File: src/rtl/fir_coeff_ctrl.sv
// Coefficient shadow/active bank controller for the 10-tap FIR.
// Host writes land in the shadow bank; a commit copies the whole shadow bank
// into the active bank on one edge. The copy happens either on the next edge
// or on the next SYNC pulse, with a timeout that forces it. FIR_EN is then
// held low while the filter pipeline flushes.
//
// state    | meaning
// ---------+------------------------------------------------------------
// S_IDLE   | no copy pending, FIR_EN follows ENABLE_REQ
// S_ARMED  | copy requested, waiting for SYNC (or timeout, or next edge)
// S_SETTLE | active bank just replaced, FIR_EN forced low until count ends
module fir_coeff_ctrl #(
  parameter int SETTLE_CYCLES = 8,
  parameter bit SYNC_MODE     = 1'b1,
  parameter int ARM_TIMEOUT   = 1024
) (
  input  logic         CLK,
  input  logic         RSTb,
  input  logic         WR_STB,
  input  logic [3:0]   WR_ADDR,
  input  logic [15:0]  WR_DATA,
  input  logic [3:0]   RD_ADDR,
  output logic [15:0]  RD_DATA,
  input  logic         COMMIT,
  input  logic         SYNC,
  input  logic         ENABLE_REQ,
  output logic [159:0] COEFF_ALL,
  output logic         FIR_EN,
  output logic         BUSY,
  output logic         DONE,
  output logic         TIMEOUT,
  output logic         ADDR_ERR
);

  localparam int NTAPS = 10;
  localparam logic [15:0] UNITY = 16'h2000;
  localparam int TW = (ARM_TIMEOUT > 1) ? $clog2(ARM_TIMEOUT) : 1;
  localparam int SW = (SETTLE_CYCLES > 1) ? $clog2(SETTLE_CYCLES) : 1;
  localparam logic [TW-1:0] ARM_LOAD    = TW'(ARM_TIMEOUT - 1);
  localparam logic [SW-1:0] SETTLE_LOAD = SW'(SETTLE_CYCLES - 1);

  typedef enum logic [1:0] {S_IDLE, S_ARMED, S_SETTLE} state_t;

  state_t        state, state_nxt;
  logic [TW-1:0] arm_cnt;
  logic [SW-1:0] settle_cnt;
  logic          pend;
  logic          go, swap, arm_load, settle_done, wr_valid;
  logic [15:0]   rd_mux;
  logic [15:0]   shadow [NTAPS];
  logic [15:0]   active [NTAPS];

  assign wr_valid = WR_STB && (WR_ADDR <= 4'd9);

  // Next-state decode; the arm timer counts down so expiry is a compare to zero.
  always_comb begin
    state_nxt   = state;
    go          = 1'b0;
    swap        = 1'b0;
    arm_load    = 1'b0;
    settle_done = 1'b0;
    case (state)
      S_IDLE: begin
        if (COMMIT) begin
          state_nxt = S_ARMED;
          arm_load  = 1'b1;
        end
      end
      S_ARMED: begin
        go = !SYNC_MODE || SYNC || (arm_cnt == '0);
        if (go) begin
          swap      = 1'b1;
          state_nxt = S_SETTLE;
        end
      end
      S_SETTLE: begin
        if (settle_cnt == '0) begin
          settle_done = 1'b1;
          // A commit on the final settle edge is treated like one seen earlier.
          if (pend || COMMIT) begin
            state_nxt = S_ARMED;
            arm_load  = 1'b1;
          end else begin
            state_nxt = S_IDLE;
          end
        end
      end
      default: state_nxt = S_IDLE;
    endcase
  end

  // State register, timers, pending flag and registered status outputs.
  always_ff @(posedge CLK) begin
    if (!RSTb) begin
      state      <= S_IDLE;
      arm_cnt    <= '0;
      settle_cnt <= '0;
      pend       <= 1'b0;
      FIR_EN     <= 1'b0;
      BUSY       <= 1'b0;
      DONE       <= 1'b0;
      TIMEOUT    <= 1'b0;
    end else begin
      state <= state_nxt;
      if (arm_load)
        arm_cnt <= ARM_LOAD;
      else if (state == S_ARMED)
        arm_cnt <= arm_cnt - TW'(1);
      if (swap)
        settle_cnt <= SETTLE_LOAD;
      else if ((state == S_SETTLE) && (settle_cnt != '0))
        settle_cnt <= settle_cnt - SW'(1);
      if ((state == S_SETTLE) && !settle_done)
        pend <= pend || COMMIT;
      else
        pend <= 1'b0;
      FIR_EN  <= ENABLE_REQ && (state_nxt != S_SETTLE);
      BUSY    <= (state_nxt != S_IDLE);
      DONE    <= settle_done;
      TIMEOUT <= swap && SYNC_MODE && !SYNC;
    end
  end

  // Shadow and active banks; active copies the pre-write shadow on a swap edge.
  always_ff @(posedge CLK) begin
    if (!RSTb) begin
      for (int k = 0; k < NTAPS; k++) begin
        shadow[k] <= (k == 0) ? UNITY : 16'h0000;
        active[k] <= (k == 0) ? UNITY : 16'h0000;
      end
      ADDR_ERR <= 1'b0;
    end else begin
      for (int k = 0; k < NTAPS; k++) begin
        if (wr_valid && (WR_ADDR == 4'(k)))
          shadow[k] <= WR_DATA;
        if (swap)
          active[k] <= shadow[k];
      end
      if (WR_STB && (WR_ADDR > 4'd9))
        ADDR_ERR <= 1'b1;
    end
  end

  // Readback select; indices beyond the last tap read as zero.
  always_comb begin
    rd_mux = 16'h0000;
    for (int k = 0; k < NTAPS; k++)
      if (RD_ADDR == 4'(k))
        rd_mux = active[k];
  end

  // Registered readback port.
  always_ff @(posedge CLK) begin
    if (!RSTb)
      RD_DATA <= 16'h0000;
    else
      RD_DATA <= rd_mux;
  end

  for (genvar g = 0; g < NTAPS; g++) begin : g_coeff
    assign COEFF_ALL[16*g +: 16] = active[g];
  end

endmodule

File: config.mk
export PLATFORM = asap7
export DESIGN_NAME = fir_coeff_ctrl
export DESIGN_NICKNAME = d
export VERILOG_FILES = /design/src/rtl/fir_coeff_ctrl.sv
export SDC_FILE = /design/constraint.sdc
export NUM_CORES = 1
export LEC_CHECK = 0
export BUFFER_PORTS_ARGS = -buffer_cell BUFx2_ASAP7_75t_R
export CAP_MARGIN = 0
export CORE_UTILIZATION = 35
export CORNER = BC
export DETAILED_ROUTE_END_ITERATION = 10
export SLEW_MARGIN = 25
export SYNTH_ARGS = -nofsm -noshare
export SYNTH_HDL_FRONTEND = slang
export SYNTH_SLANG_ARGS = --single-unit
export TNS_END_PERCENT = 1
File: constraint.sdc
# times in ps, capacitances in fF
create_clock -name CLK -period 478 [get_ports CLK]
set_clock_uncertainty 5 [all_clocks]
set_input_delay 0 -clock CLK [delete_from_list [all_inputs] [get_ports CLK]]
set_output_delay 0 -clock CLK [all_outputs]
set_load 2 [all_outputs]
; Word-level counts from Yosys, hierarchy flattened
; Memory sizes are Yosys's and may differ from the RTL's.
; Cells that the tools add are included.
[op_classes]
n_eq_ne = 21
reduce_logical = 30
n_bitwise = 20
magnitude_cmp = 2
n_addsub = 2
n_mux = 81
[ops]
columns = op, n
row1 = $mux W16, 30
row2 = $mux W1, 42
row3 = $eq A4 B3 Y1 const B, 8
row4 = $mux W10, 2
row5 = $or A1 B1 Y1, 20
row6 = $eq A4 B2 Y1 const B, 4
row7 = $eq A4 B4 Y1 const B, 4
row8 = $logic_and A1 B1 Y1, 16
row9 = $logic_not A10 Y1, 1
row10 = $sub A10 B1 Y10 const B, 1
row11 = $eq A4 B1 Y1 const B, 2
row12 = $logic_not A4 Y1, 2
row13 = $mux W2, 3
row14 = $mux W3, 2
row15 = $pmux W2 S3, 1
row16 = $reduce_bool A2 Y1, 3
row17 = $gt A4 B4 Y1 const B, 1
row18 = $le A4 B4 Y1 const B, 1
row19 = $logic_not A3 Y1, 1
row20 = $reduce_bool A3 Y1, 1
row21 = $sub A3 B1 Y3 const B, 1
row22 = $eq A2 B1 Y1 const B, 1
row23 = $eq A2 B2 Y1 const B, 1
row24 = $logic_not A1 Y1, 2
row25 = 5 further kinds, 6
[totals]
in_bits = 30
mem_count = 2
out_inout_bits = 181
mem_bits_rw = 320
elab_cells = 168
regBits = 37
[memory_table]
columns = name, depth, word_bits, read_ports, rd_clocked_by_memory_dff, write_ports, line_no
row1 = active, 10, 16, 10, 0, 10, 51  ; logic [15:0] active [NTAPS];
row2 = shadow, 10, 16, 10, 0, 10, 50  ; logic [15:0] shadow [NTAPS];

; Longest topological paths before layout
; Gate-level depths: netlist of run 1.
[logic_depth]
depth_word = 11
ltp_mapped = 8
mapped_depth_nobuf = 4

; Worst setup path after synthesis of run 1
; No wires, ideal clock.
[synth_path]
path_kind = register to register
start = register state[0]
end = memory active[1][2] (netlist: active[0][18])
stages_incl_launch_ff = 9
n_path_buf = 4
t_required_ps = 459.4
setup_ps = 13.6
arrival_time_ps = 181.2
path_slack_ps = 278.2
synth_period_minus_slack_ps = 199.8
cell_sequence = DFFHQNx1 -> INVx1 -> BUFx2 -> AND2x2 -> AO21x1 -> BUFx3 -> BUFx6f -> BUFx6f -> OAI22x1
[synth_lines]
columns = item, line_no
row1 = start: declaration, 44  ; state_t state, state_nxt;
row2 = start signal: assignment, 104  ; state <= state_nxt;
row3 = end: declaration, 51

==> results of run 1 <==
==> state kept, by name (all words and copies together) (netlist names) <==
register and flops:
pend 1, DONE 1, RD_DATA 16, FIR_EN 1, active 160, arm_cnt 10, ADDR_ERR 1, state 2
settle_cnt 3, TIMEOUT 1, shadow 160, BUSY 1
==> final timing paths <==
check                                                     to                        start
worst max-delay path            active[0][144]$_SDFFCE_PN0P_          state[0]$_SDFF_PN0_
worst min-delay path              settle_cnt[2]$_SDFFE_PN0P_                         RSTb
worst max register to register  active[0][144]$_SDFFCE_PN0P_          state[0]$_SDFF_PN0_
worst min register to register   active[0][92]$_SDFFCE_PN0P_  shadow[5][12]$_SDFFCE_PN0P_
==> cells in the mapped netlist <==
library cell,n
OR5x1_ASAP7_75t_R,21
AO21x1_ASAP7_75t_R,163
OR4x1_ASAP7_75t_R,43
XNOR2x2_ASAP7_75t_R,11
OA211x2_ASAP7_75t_R,2
AND4x1_ASAP7_75t_R,65
OA22x2_ASAP7_75t_R,1
BUFx3_ASAP7_75t_R,25
AO22x1_ASAP7_75t_R,1
NAND3x1_ASAP7_75t_R,1
INVx1_ASAP7_75t_R,355
OA31x2_ASAP7_75t_R,16
AND5x2_ASAP7_75t_R,1
OR3x1_ASAP7_75t_R,5
NOR3x1_ASAP7_75t_R,1
BUFx6f_ASAP7_75t_R,11
NAND2x1_ASAP7_75t_R,6
AND2x2_ASAP7_75t_R,10
BUFx2_ASAP7_75t_R,110
AO32x1_ASAP7_75t_R,1
AO21x2_ASAP7_75t_R,1
AND3x1_ASAP7_75t_R,180
AOI21x1_ASAP7_75t_R,5
DFFHQNx1_ASAP7_75t_R,357
OA221x2_ASAP7_75t_R,1
OA21x2_ASAP7_75t_R,12
AND5x1_ASAP7_75t_R,44
OR2x2_ASAP7_75t_R,3
OAI22x1_ASAP7_75t_R,172
NOR2x1_ASAP7_75t_R,12
==> cell usage in the layout, fill, tap and decap left out, types with 4 or more instances in the layout <==
cell type / count
XNOR2x2_ASAP7_75t_R: 11
OR4x1_ASAP7_75t_R: 43
BUFx3_ASAP7_75t_R: 6
INVx1_ASAP7_75t_R: 355
AOI21x1_ASAP7_75t_R: 5
BUFx12_ASAP7_75t_R: 4
BUFx4f_ASAP7_75t_R: 4
BUFx16f_ASAP7_75t_R: 18
OAI22x1_ASAP7_75t_R: 172
AND4x1_ASAP7_75t_R: 65
AND3x1_ASAP7_75t_R: 180
AND5x1_ASAP7_75t_R: 44
DFFHQNx1_ASAP7_75t_R: 357
AND2x2_ASAP7_75t_R: 10
AO21x1_ASAP7_75t_R: 162
NOR2x1_ASAP7_75t_R: 12
OR3x1_ASAP7_75t_R: 5
BUFx2_ASAP7_75t_R: 333
OR5x1_ASAP7_75t_R: 21
OA21x2_ASAP7_75t_R: 12
NAND2x1_ASAP7_75t_R: 5
OA31x2_ASAP7_75t_R: 16
==> per-layer routing <==
metal,vias to the layer above,wire length [µm],track usage,part of all wire
M7,-,0,0,0
M2,9099,2380,0.235,0.37
M6,0,0,0,0
M1,6026,-,-,-
M3,1193,3220,0.216,0.50
M4,192,650,0.0252,0.10
M5,2,218,0.0237,0.034
==> tightest hold or removal path, stage by stage <==
cell and delay (ps):
BUFx2_ASAP7_75t_R 11, BUFx2_ASAP7_75t_R 12, BUFx3_ASAP7_75t_R 24, AO32x1_ASAP7_75t_R 32
==> layout make-up <==
cell class / count / share of cell area
well taps: 182 / 0.0216
clock inverters: 2 / 0.00196
inverters: 355 / 0.0633
flip-flops and latches: 357 / 0.425
repair buffers: 343 / 0.108
clock buffers: 31 / 0.0320
multi-input cells: 778 / 0.349
==> logic make-up after synthesis <==
| group | count (synthesis) | share of synthesized area |
|---|---|---|
| buffers and inverters | 501 | 0.126 |
| AND/OR/NAND/NOR | 392 | 0.176 |
| AO/OA/AOI/OAI | 375 | 0.210 |
| flip-flops | 357 | 0.480 |
| XOR/XNOR | 11 | 0.00813 |
==> power by group through the flow <==
stage	sequential (mW)	combinational [mW]	clock, mW
floorplan	1.20	0.140	0
global placement	1.20	0.154	0
detailed placement	1.20	0.154	0
CTS	1.16	0.173	0.866
global route	1.16	0.180	0.895
finish	1.16	0.174	0.862
==> stage by stage <==
stage / utilization / power (mW) / hold slack (ps) / setup slack, ps / instance area, µm²
finish: 0.402 / 2.20 / 1.95 / 160 / 245
global route: 0.402 / 2.23 / 1.51 / 156 / 245
CTS: 0.402 / 2.20 / 1.04 / 195 / 245
detailed placement: 0.374 / 1.35 / 8.43 / 166 / 228
global placement: 0.374 / 1.35 / 8.41 / 170 / 228
floorplan: - / 1.34 / -8.60 / 278 / 217
==> repair_timing <==
action                                  CTS  global route
setup buffers                             0             0
endpoints found under the setup margin    0             0
hold endpoints to repair                181             0
gates resized for setup                   0             0
hold buffers                            122             0
==> results.rst, run 1 <==
.. list-table::
   :header-rows: 1

   * - Metric
     - Value
   * - Result of the run
     - complete, no violations
   * - Measured slew at the worst slew-check pin
     - 212 ps
   * - Worst Hold Depth
     - 4
   * - Share of power burned in the clock network
     - 0.392
   * - Cells taking the most area after synthesis
     - DFFHQNx1_ASAP7_75t_R, OAI22x1_ASAP7_75t_R, AND3x1_ASAP7_75t_R
   * - Synthesized instance count
     - approximately 1600
   * - Peak Freq
     - 3.14 GHz
   * - Number of core rows
     - 91
   * - Time the final worst path needs with I/O delays and setup
     - about 320 ps
   * - Proportion of layout cells with a drive suffix above 1
     - 0.234
   * - Syn Nets
     - roughly 1700
   * - Number of antenna diodes
     - 0
   * - Number of fill cells in the layout
     - between 2000 and 3000
   * - Number of cells after detailed placement
     - ~1900
   * - Synth cell types
     - 30
   * - Total of buffers placed on input and output ports
     - between 200 and 250
   * - Wire length reported by the detailed router
     - 6470 µm
   * - Routability congestion estimate from global placement
     - between 0.5 and 0.6
   * - Die Height
     - 26.9 µm
   * - Final Hold Viols
     - 0
   * - Maximum clock insertion buffer count
     - 3
   * - Starting utilization of the core area
     - 0.355
   * - Total number of clock tree sinks
     - 357
   * - Total core area
     - between 600 and 700 µm²
   * - Final std cells w/o fill
     - roughly 2000
   * - Total number of H-tree levels
     - 1
   * - Clock latency of the later-clocked register in the worst-skew pair
     - 69 ps
   * - Antenna violation net count after detailed routing
     - 0
   * - Share of the synthesized area in the top cell type
     - 0.480
   * - Wire length per cell
     - between 3 and 4 µm
   * - Number of nets in the layout
     - 1885
   * - Combinational fraction of design power
     - 0.079
   * - Remaining routing DRC violations
     - 0
   * - Half-perimeter wire length of the detailed placement result
     - roughly 4500 µm
   * - Reg-to-reg setup timing slack
     - ~160 ps
   * - Buffers & Inverters on Critical Path
     - 2
   * - Growth of design area from synthesis to finish
     - 13.0%
   * - Clock buffers created by TritonCTS
     - 20
   * - Leakage Power
     - 154 nW
   * - First-pass GRT wire length
     - roughly 9000 µm
   * - Switching share of power
     - 0.241
   * - CP Launch Type
     - flip-flop
   * - Final setup vio count
     - 0
   * - Cell family contributing the most delay on the critical path
     - compound AO/OA/AOI/OAI gates
   * - Footprint of the flip-flops and latches
     - roughly 100 µm²
   * - Total Neg Setup Slack
     - 0 ps
   * - Via count of the first global-routing pass
     - 14367
   * - Multi-input gate area
     - approximately 86 µm²
   * - TritonRoute pass-1 iters
     - 4
   * - Final global-route overflow total
     - 0
   * - Sequential share of the synthesized area
     - 0.480
   * - Top fanout value on the critical path
     - 56
   * - Cell type of the slowest stage on the worst timing path
     - AO21x2_ASAP7_75t_R
   * - Clock-pin slew of the registers on the worst-case setup and hold paths
     - ~13 ps
   * - Number of synthesized register bits
     - 357
   * - Post-synthesis average cell area
     - approximately 0.13 µm²
   * - Unrepaired setup endpoints after global routing
     - false
   * - Min-delay worst type
     - input pin to flip-flop
   * - Delay of the slowest cell on the worst path
     - roughly 63 ps
   * - Summed instance area of the synthesized netlist
     - 217 µm²
   * - Startpoint-to-endpoint class of the critical path
     - flip-flop to flip-flop
   * - Total number of vias
     - about 17000
   * - Final slew viol count
     - 0
   * - Largest area contributor in the netlist
     - DFFHQNx1_ASAP7_75t_R
   * - Count of cells along the worst register-to-register path
     - 5
   * - Worst voltage drop across the vdd grid
     - about 4.0 mV
   * - CP Capture Type
     - flip-flop
   * - Critical Path AT
     - around 370 ps
   * - List of cells traversed by the critical path
     - INVx1 -> AND2x2 -> AO21x2 -> BUFx24 -> OAI22x1
   * - TritonCTS clock tree
     - done
   * - DR iter-0 viols
     - around 440
   * - Relative slew slack
     - 0.339
   * - Largest net degree at the start of global routing
     - a little under 80
   * - Relative contribution of sequential cells to total power
     - 0.528
   * - Number of violations of the max-capacitance limit
     - 0
   * - Net switching power
     - 530 µW
   * - Internal power
     - 1.67 mW
   * - Chip width
     - 26.9 µm
   * - Area of the die
     - ~720 µm²
   * - Root Buffer Master
     - BUFx8_ASAP7_75t_R
   * - Required time of the worst setup path
     - 525 ps
   * - Yosys warns
     - 2
   * - Power per Cell Area
     - 8950 mW/mm²
   * - Total routing usage reported by global routing
     - 0.103
   * - Period utilization
     - 0.665
   * - Drt via density
     - between 8 and 9
   * - Number of top-level pins
     - about 210
   * - Cell count along the critical path
     - 5
(Power assumes the default switching activity.)
==> inputs of run 2 (changes only) <==
==> constraint.sdc (replaced) <==
# times in ps, capacitances in fF
create_clock -name CLK -period 290 [get_ports CLK]
set_clock_uncertainty 5 [all_clocks]
set_input_delay 0 -clock CLK [delete_from_list [all_inputs] [get_ports CLK]]
set_output_delay 0 -clock CLK [all_outputs]
set_load 2 [all_outputs]
==> results.rst, run 2 (synthesis gave the netlist of run 1 again) <==
.. list-table::
   :header-rows: 1

   * - Metric
     - Value
   * - Power per Cell Area
     - about 15000 mW/mm²
   * - Leakage Power
     - 156 nW
   * - Final slew viol count
     - 0
   * - Drt via density
     - between 8 and 9
   * - Number of antenna diodes
     - 0
   * - Unrepaired setup endpoints after global routing
     - false
   * - Total number of H-tree levels
     - 1
   * - Min-delay worst type
     - input pin to flip-flop
   * - Half-perimeter wire length of the detailed placement result
     - around 4600 µm
   * - Setup bufs post-CTS
     - 0
   * - Count of cells along the worst register-to-register path
     - 6
   * - Total number of vias
     - 16881
   * - TritonCTS clock tree
     - done
   * - Final setup vio count
     - 0
   * - Final Hold Viols
     - 0
   * - Commonest cells after routing, fill and taps aside
     - DFFHQNx1_ASAP7_75t_R, INVx1_ASAP7_75t_R, BUFx2_ASAP7_75t_R
   * - Number of nets in the layout
     - roughly 1900
   * - Worst voltage drop across the vdd grid
     - around 6.4 mV
   * - First-pass GRT wire length
     - 9370 µm
   * - Cell count along the critical path
     - 6
   * - Die Height
     - 26.9 µm
   * - CP Capture Type
     - flip-flop
   * - Core Util, Final
     - 0.407
   * - Number of core rows
     - ~90
   * - Top fanout value on the critical path
     - 13
   * - Wire length reported by the detailed router
     - around 6600 µm
   * - Final global-route overflow total
     - 0
   * - Total core area
     - about 600 µm²
   * - Critical Path AT
     - 300 ps
   * - Via count of the first global-routing pass
     - approximately 14000
   * - Antenna violation net count after detailed routing
     - 0
   * - Number of top-level pins
     - 211
   * - Most prevalent standard cell on the critical path
     - BUFx6f_ASAP7_75t_R
   * - Number of violations of the max-capacitance limit
     - 0
   * - Proportion of layout cells with a drive suffix above 1
     - 0.250
   * - Chip width
     - between 20 and 30 µm
   * - DR iter-0 viols
     - around 420
   * - Routability congestion estimate from global placement
     - approximately 0.6
   * - Buffers & Inverters on Critical Path
     - 3
   * - Measured slew at the worst slew-check pin
     - between 200 and 250 ps
   * - Cell type of the slowest stage on the worst timing path
     - DFFHQNx1_ASAP7_75t_R
   * - Total number of clock tree sinks
     - about 360
   * - Worst Hold Depth
     - 6
   * - CP Launch Type
     - flip-flop
   * - TritonRoute pass-1 iters
     - 6
   * - Period utilization
     - 0.869
   * - Total Neg Setup Slack
     - 0 ps
   * - Startpoint-to-endpoint class of the critical path
     - flip-flop to flip-flop
   * - Remaining routing DRC violations
     - 0
   * - List of cells traversed by the critical path
     - INVx1 -> AND2x2 -> AO21x2 -> BUFx6f -> BUFx6f -> OAI22x1
   * - Root Buffer Master
     - BUFx8_ASAP7_75t_R
   * - Time the final worst path needs with I/O delays and setup
     - about 250 ps
   * - Total routing usage reported by global routing
     - 0.105
   * - Delay of the slowest cell on the worst path
     - between 50 and 60 ps
   * - Leading cell type in the layout, fill and taps excluded
     - DFFHQNx1_ASAP7_75t_R
   * - Largest net degree at the start of global routing
     - 130
   * - Clock-pin slew of the registers on the worst-case setup and hold paths
     - between 15 and 20 ps
   * - Clock latency of the later-clocked register in the worst-skew pair
     - about 70 ps
   * - Maximum clock insertion buffer count
     - 3
   * - Relative slew slack
     - 0.360
   * - Total of buffers placed on input and output ports
     - 210
   * - Area of the die
     - 723 µm²
   * - Number of fill cells in the layout
     - roughly 3000
   * - Required time of the worst setup path
     - ~340 ps
   * - Clock buffers created by TritonCTS
     - 20
   * - Growth of design area from synthesis to finish
     - 14.5%
   * - Largest registers ranked by flip-flop count
     - active (160), shadow (160), RD_DATA (16)
   * - Cell family contributing the most delay on the critical path
     - buffers and inverters
   * - Starting utilization of the core area
     - 0.355
   * - Result of the run
     - complete, no violations
   * - Wire length per cell
     - around 3.2 µm
   * - Peak Freq
     - just under 4 GHz
-- run 2: cell types whose count changed in the layout (fill, tap and decap cells not counted), sizes merged --
cell	delta
BUF	+39
CKINVDC	+1
INV	+1
-- run 2: per-stage QoR --
stage	total power [mW]	std cells	hold WS, ps	instance area (µm²)	worst slack, ps
2_1_floorplan	2.20	1636	-8.60	217	90.2
3_3_place_gp	2.24	1928	9.93	231	58.9
3_5_place_dp	2.24	1928	9.65	231	55.3
4_1_cts	3.62	2089	0.195	248	49.8
5_1_grt	3.67	2089	0.929	248	36.4
6_report	3.62	2089	2.41	248	38.0
-- run 2: layout make-up --
class / instances / area [µm²] / area share
multi-input cells: 778 / 85.6 / 0.345
clock buffers: 31 / 7.57 / 0.0305
clock inverters: 4 / 0.816 / 0.00329
well taps: 182 / 5.31 / 0.0214
inverters: 355 / 15.5 / 0.0625
flip-flops and latches: 357 / 104 / 0.419
repair buffers: 382 / 29.4 / 0.118
-- run 2: repair_timing --
item,CTS,global route
hold endpoints to repair,199,0
hold buffers,126,0
resized for setup,0,0
-- run 2: where the power goes --
group	internal, mW	switching [mW]
clock network	0.726	0.673
logic	0.111	0.193
registers	1.89	0.0242
-- run 2: final timing paths --
check / from / to / slack (ps)
setup / recovery: state[0]$_SDFF_PN0_ / active[0][121]$_SDFFCE_PN0P_ / 38
hold / removal: WR_DATA[14] / shadow[2][14]$_SDFFCE_PN0P_ / 2
setup reg to reg: state[0]$_SDFF_PN0_ / active[0][121]$_SDFFCE_PN0P_ / 38
hold reg to reg: shadow[3][15]$_SDFFCE_PN0P_ / active[0][63]$_SDFFCE_PN0P_ / 25
-- run 2: per-layer routing --
layer  GRT usage  wire length (µm)  vias to the layer above
M1             -                 -                     6106
M2         0.244              2490                     9361
M3         0.220              3270                     1208
M4        0.0291               684                      206
M5        0.0170               154                        0
M6             0                 0                        0
M7             0                 0                        -
-- run 2: tightest hold or removal path, cell delays in order --
cell	delay, ps
BUFx2_ASAP7_75t_R	11
BUFx2_ASAP7_75t_R	12
BUFx2_ASAP7_75t_R	13
BUFx2_ASAP7_75t_R	12
BUFx2_ASAP7_75t_R	21
AO21x1_ASAP7_75t_R	19
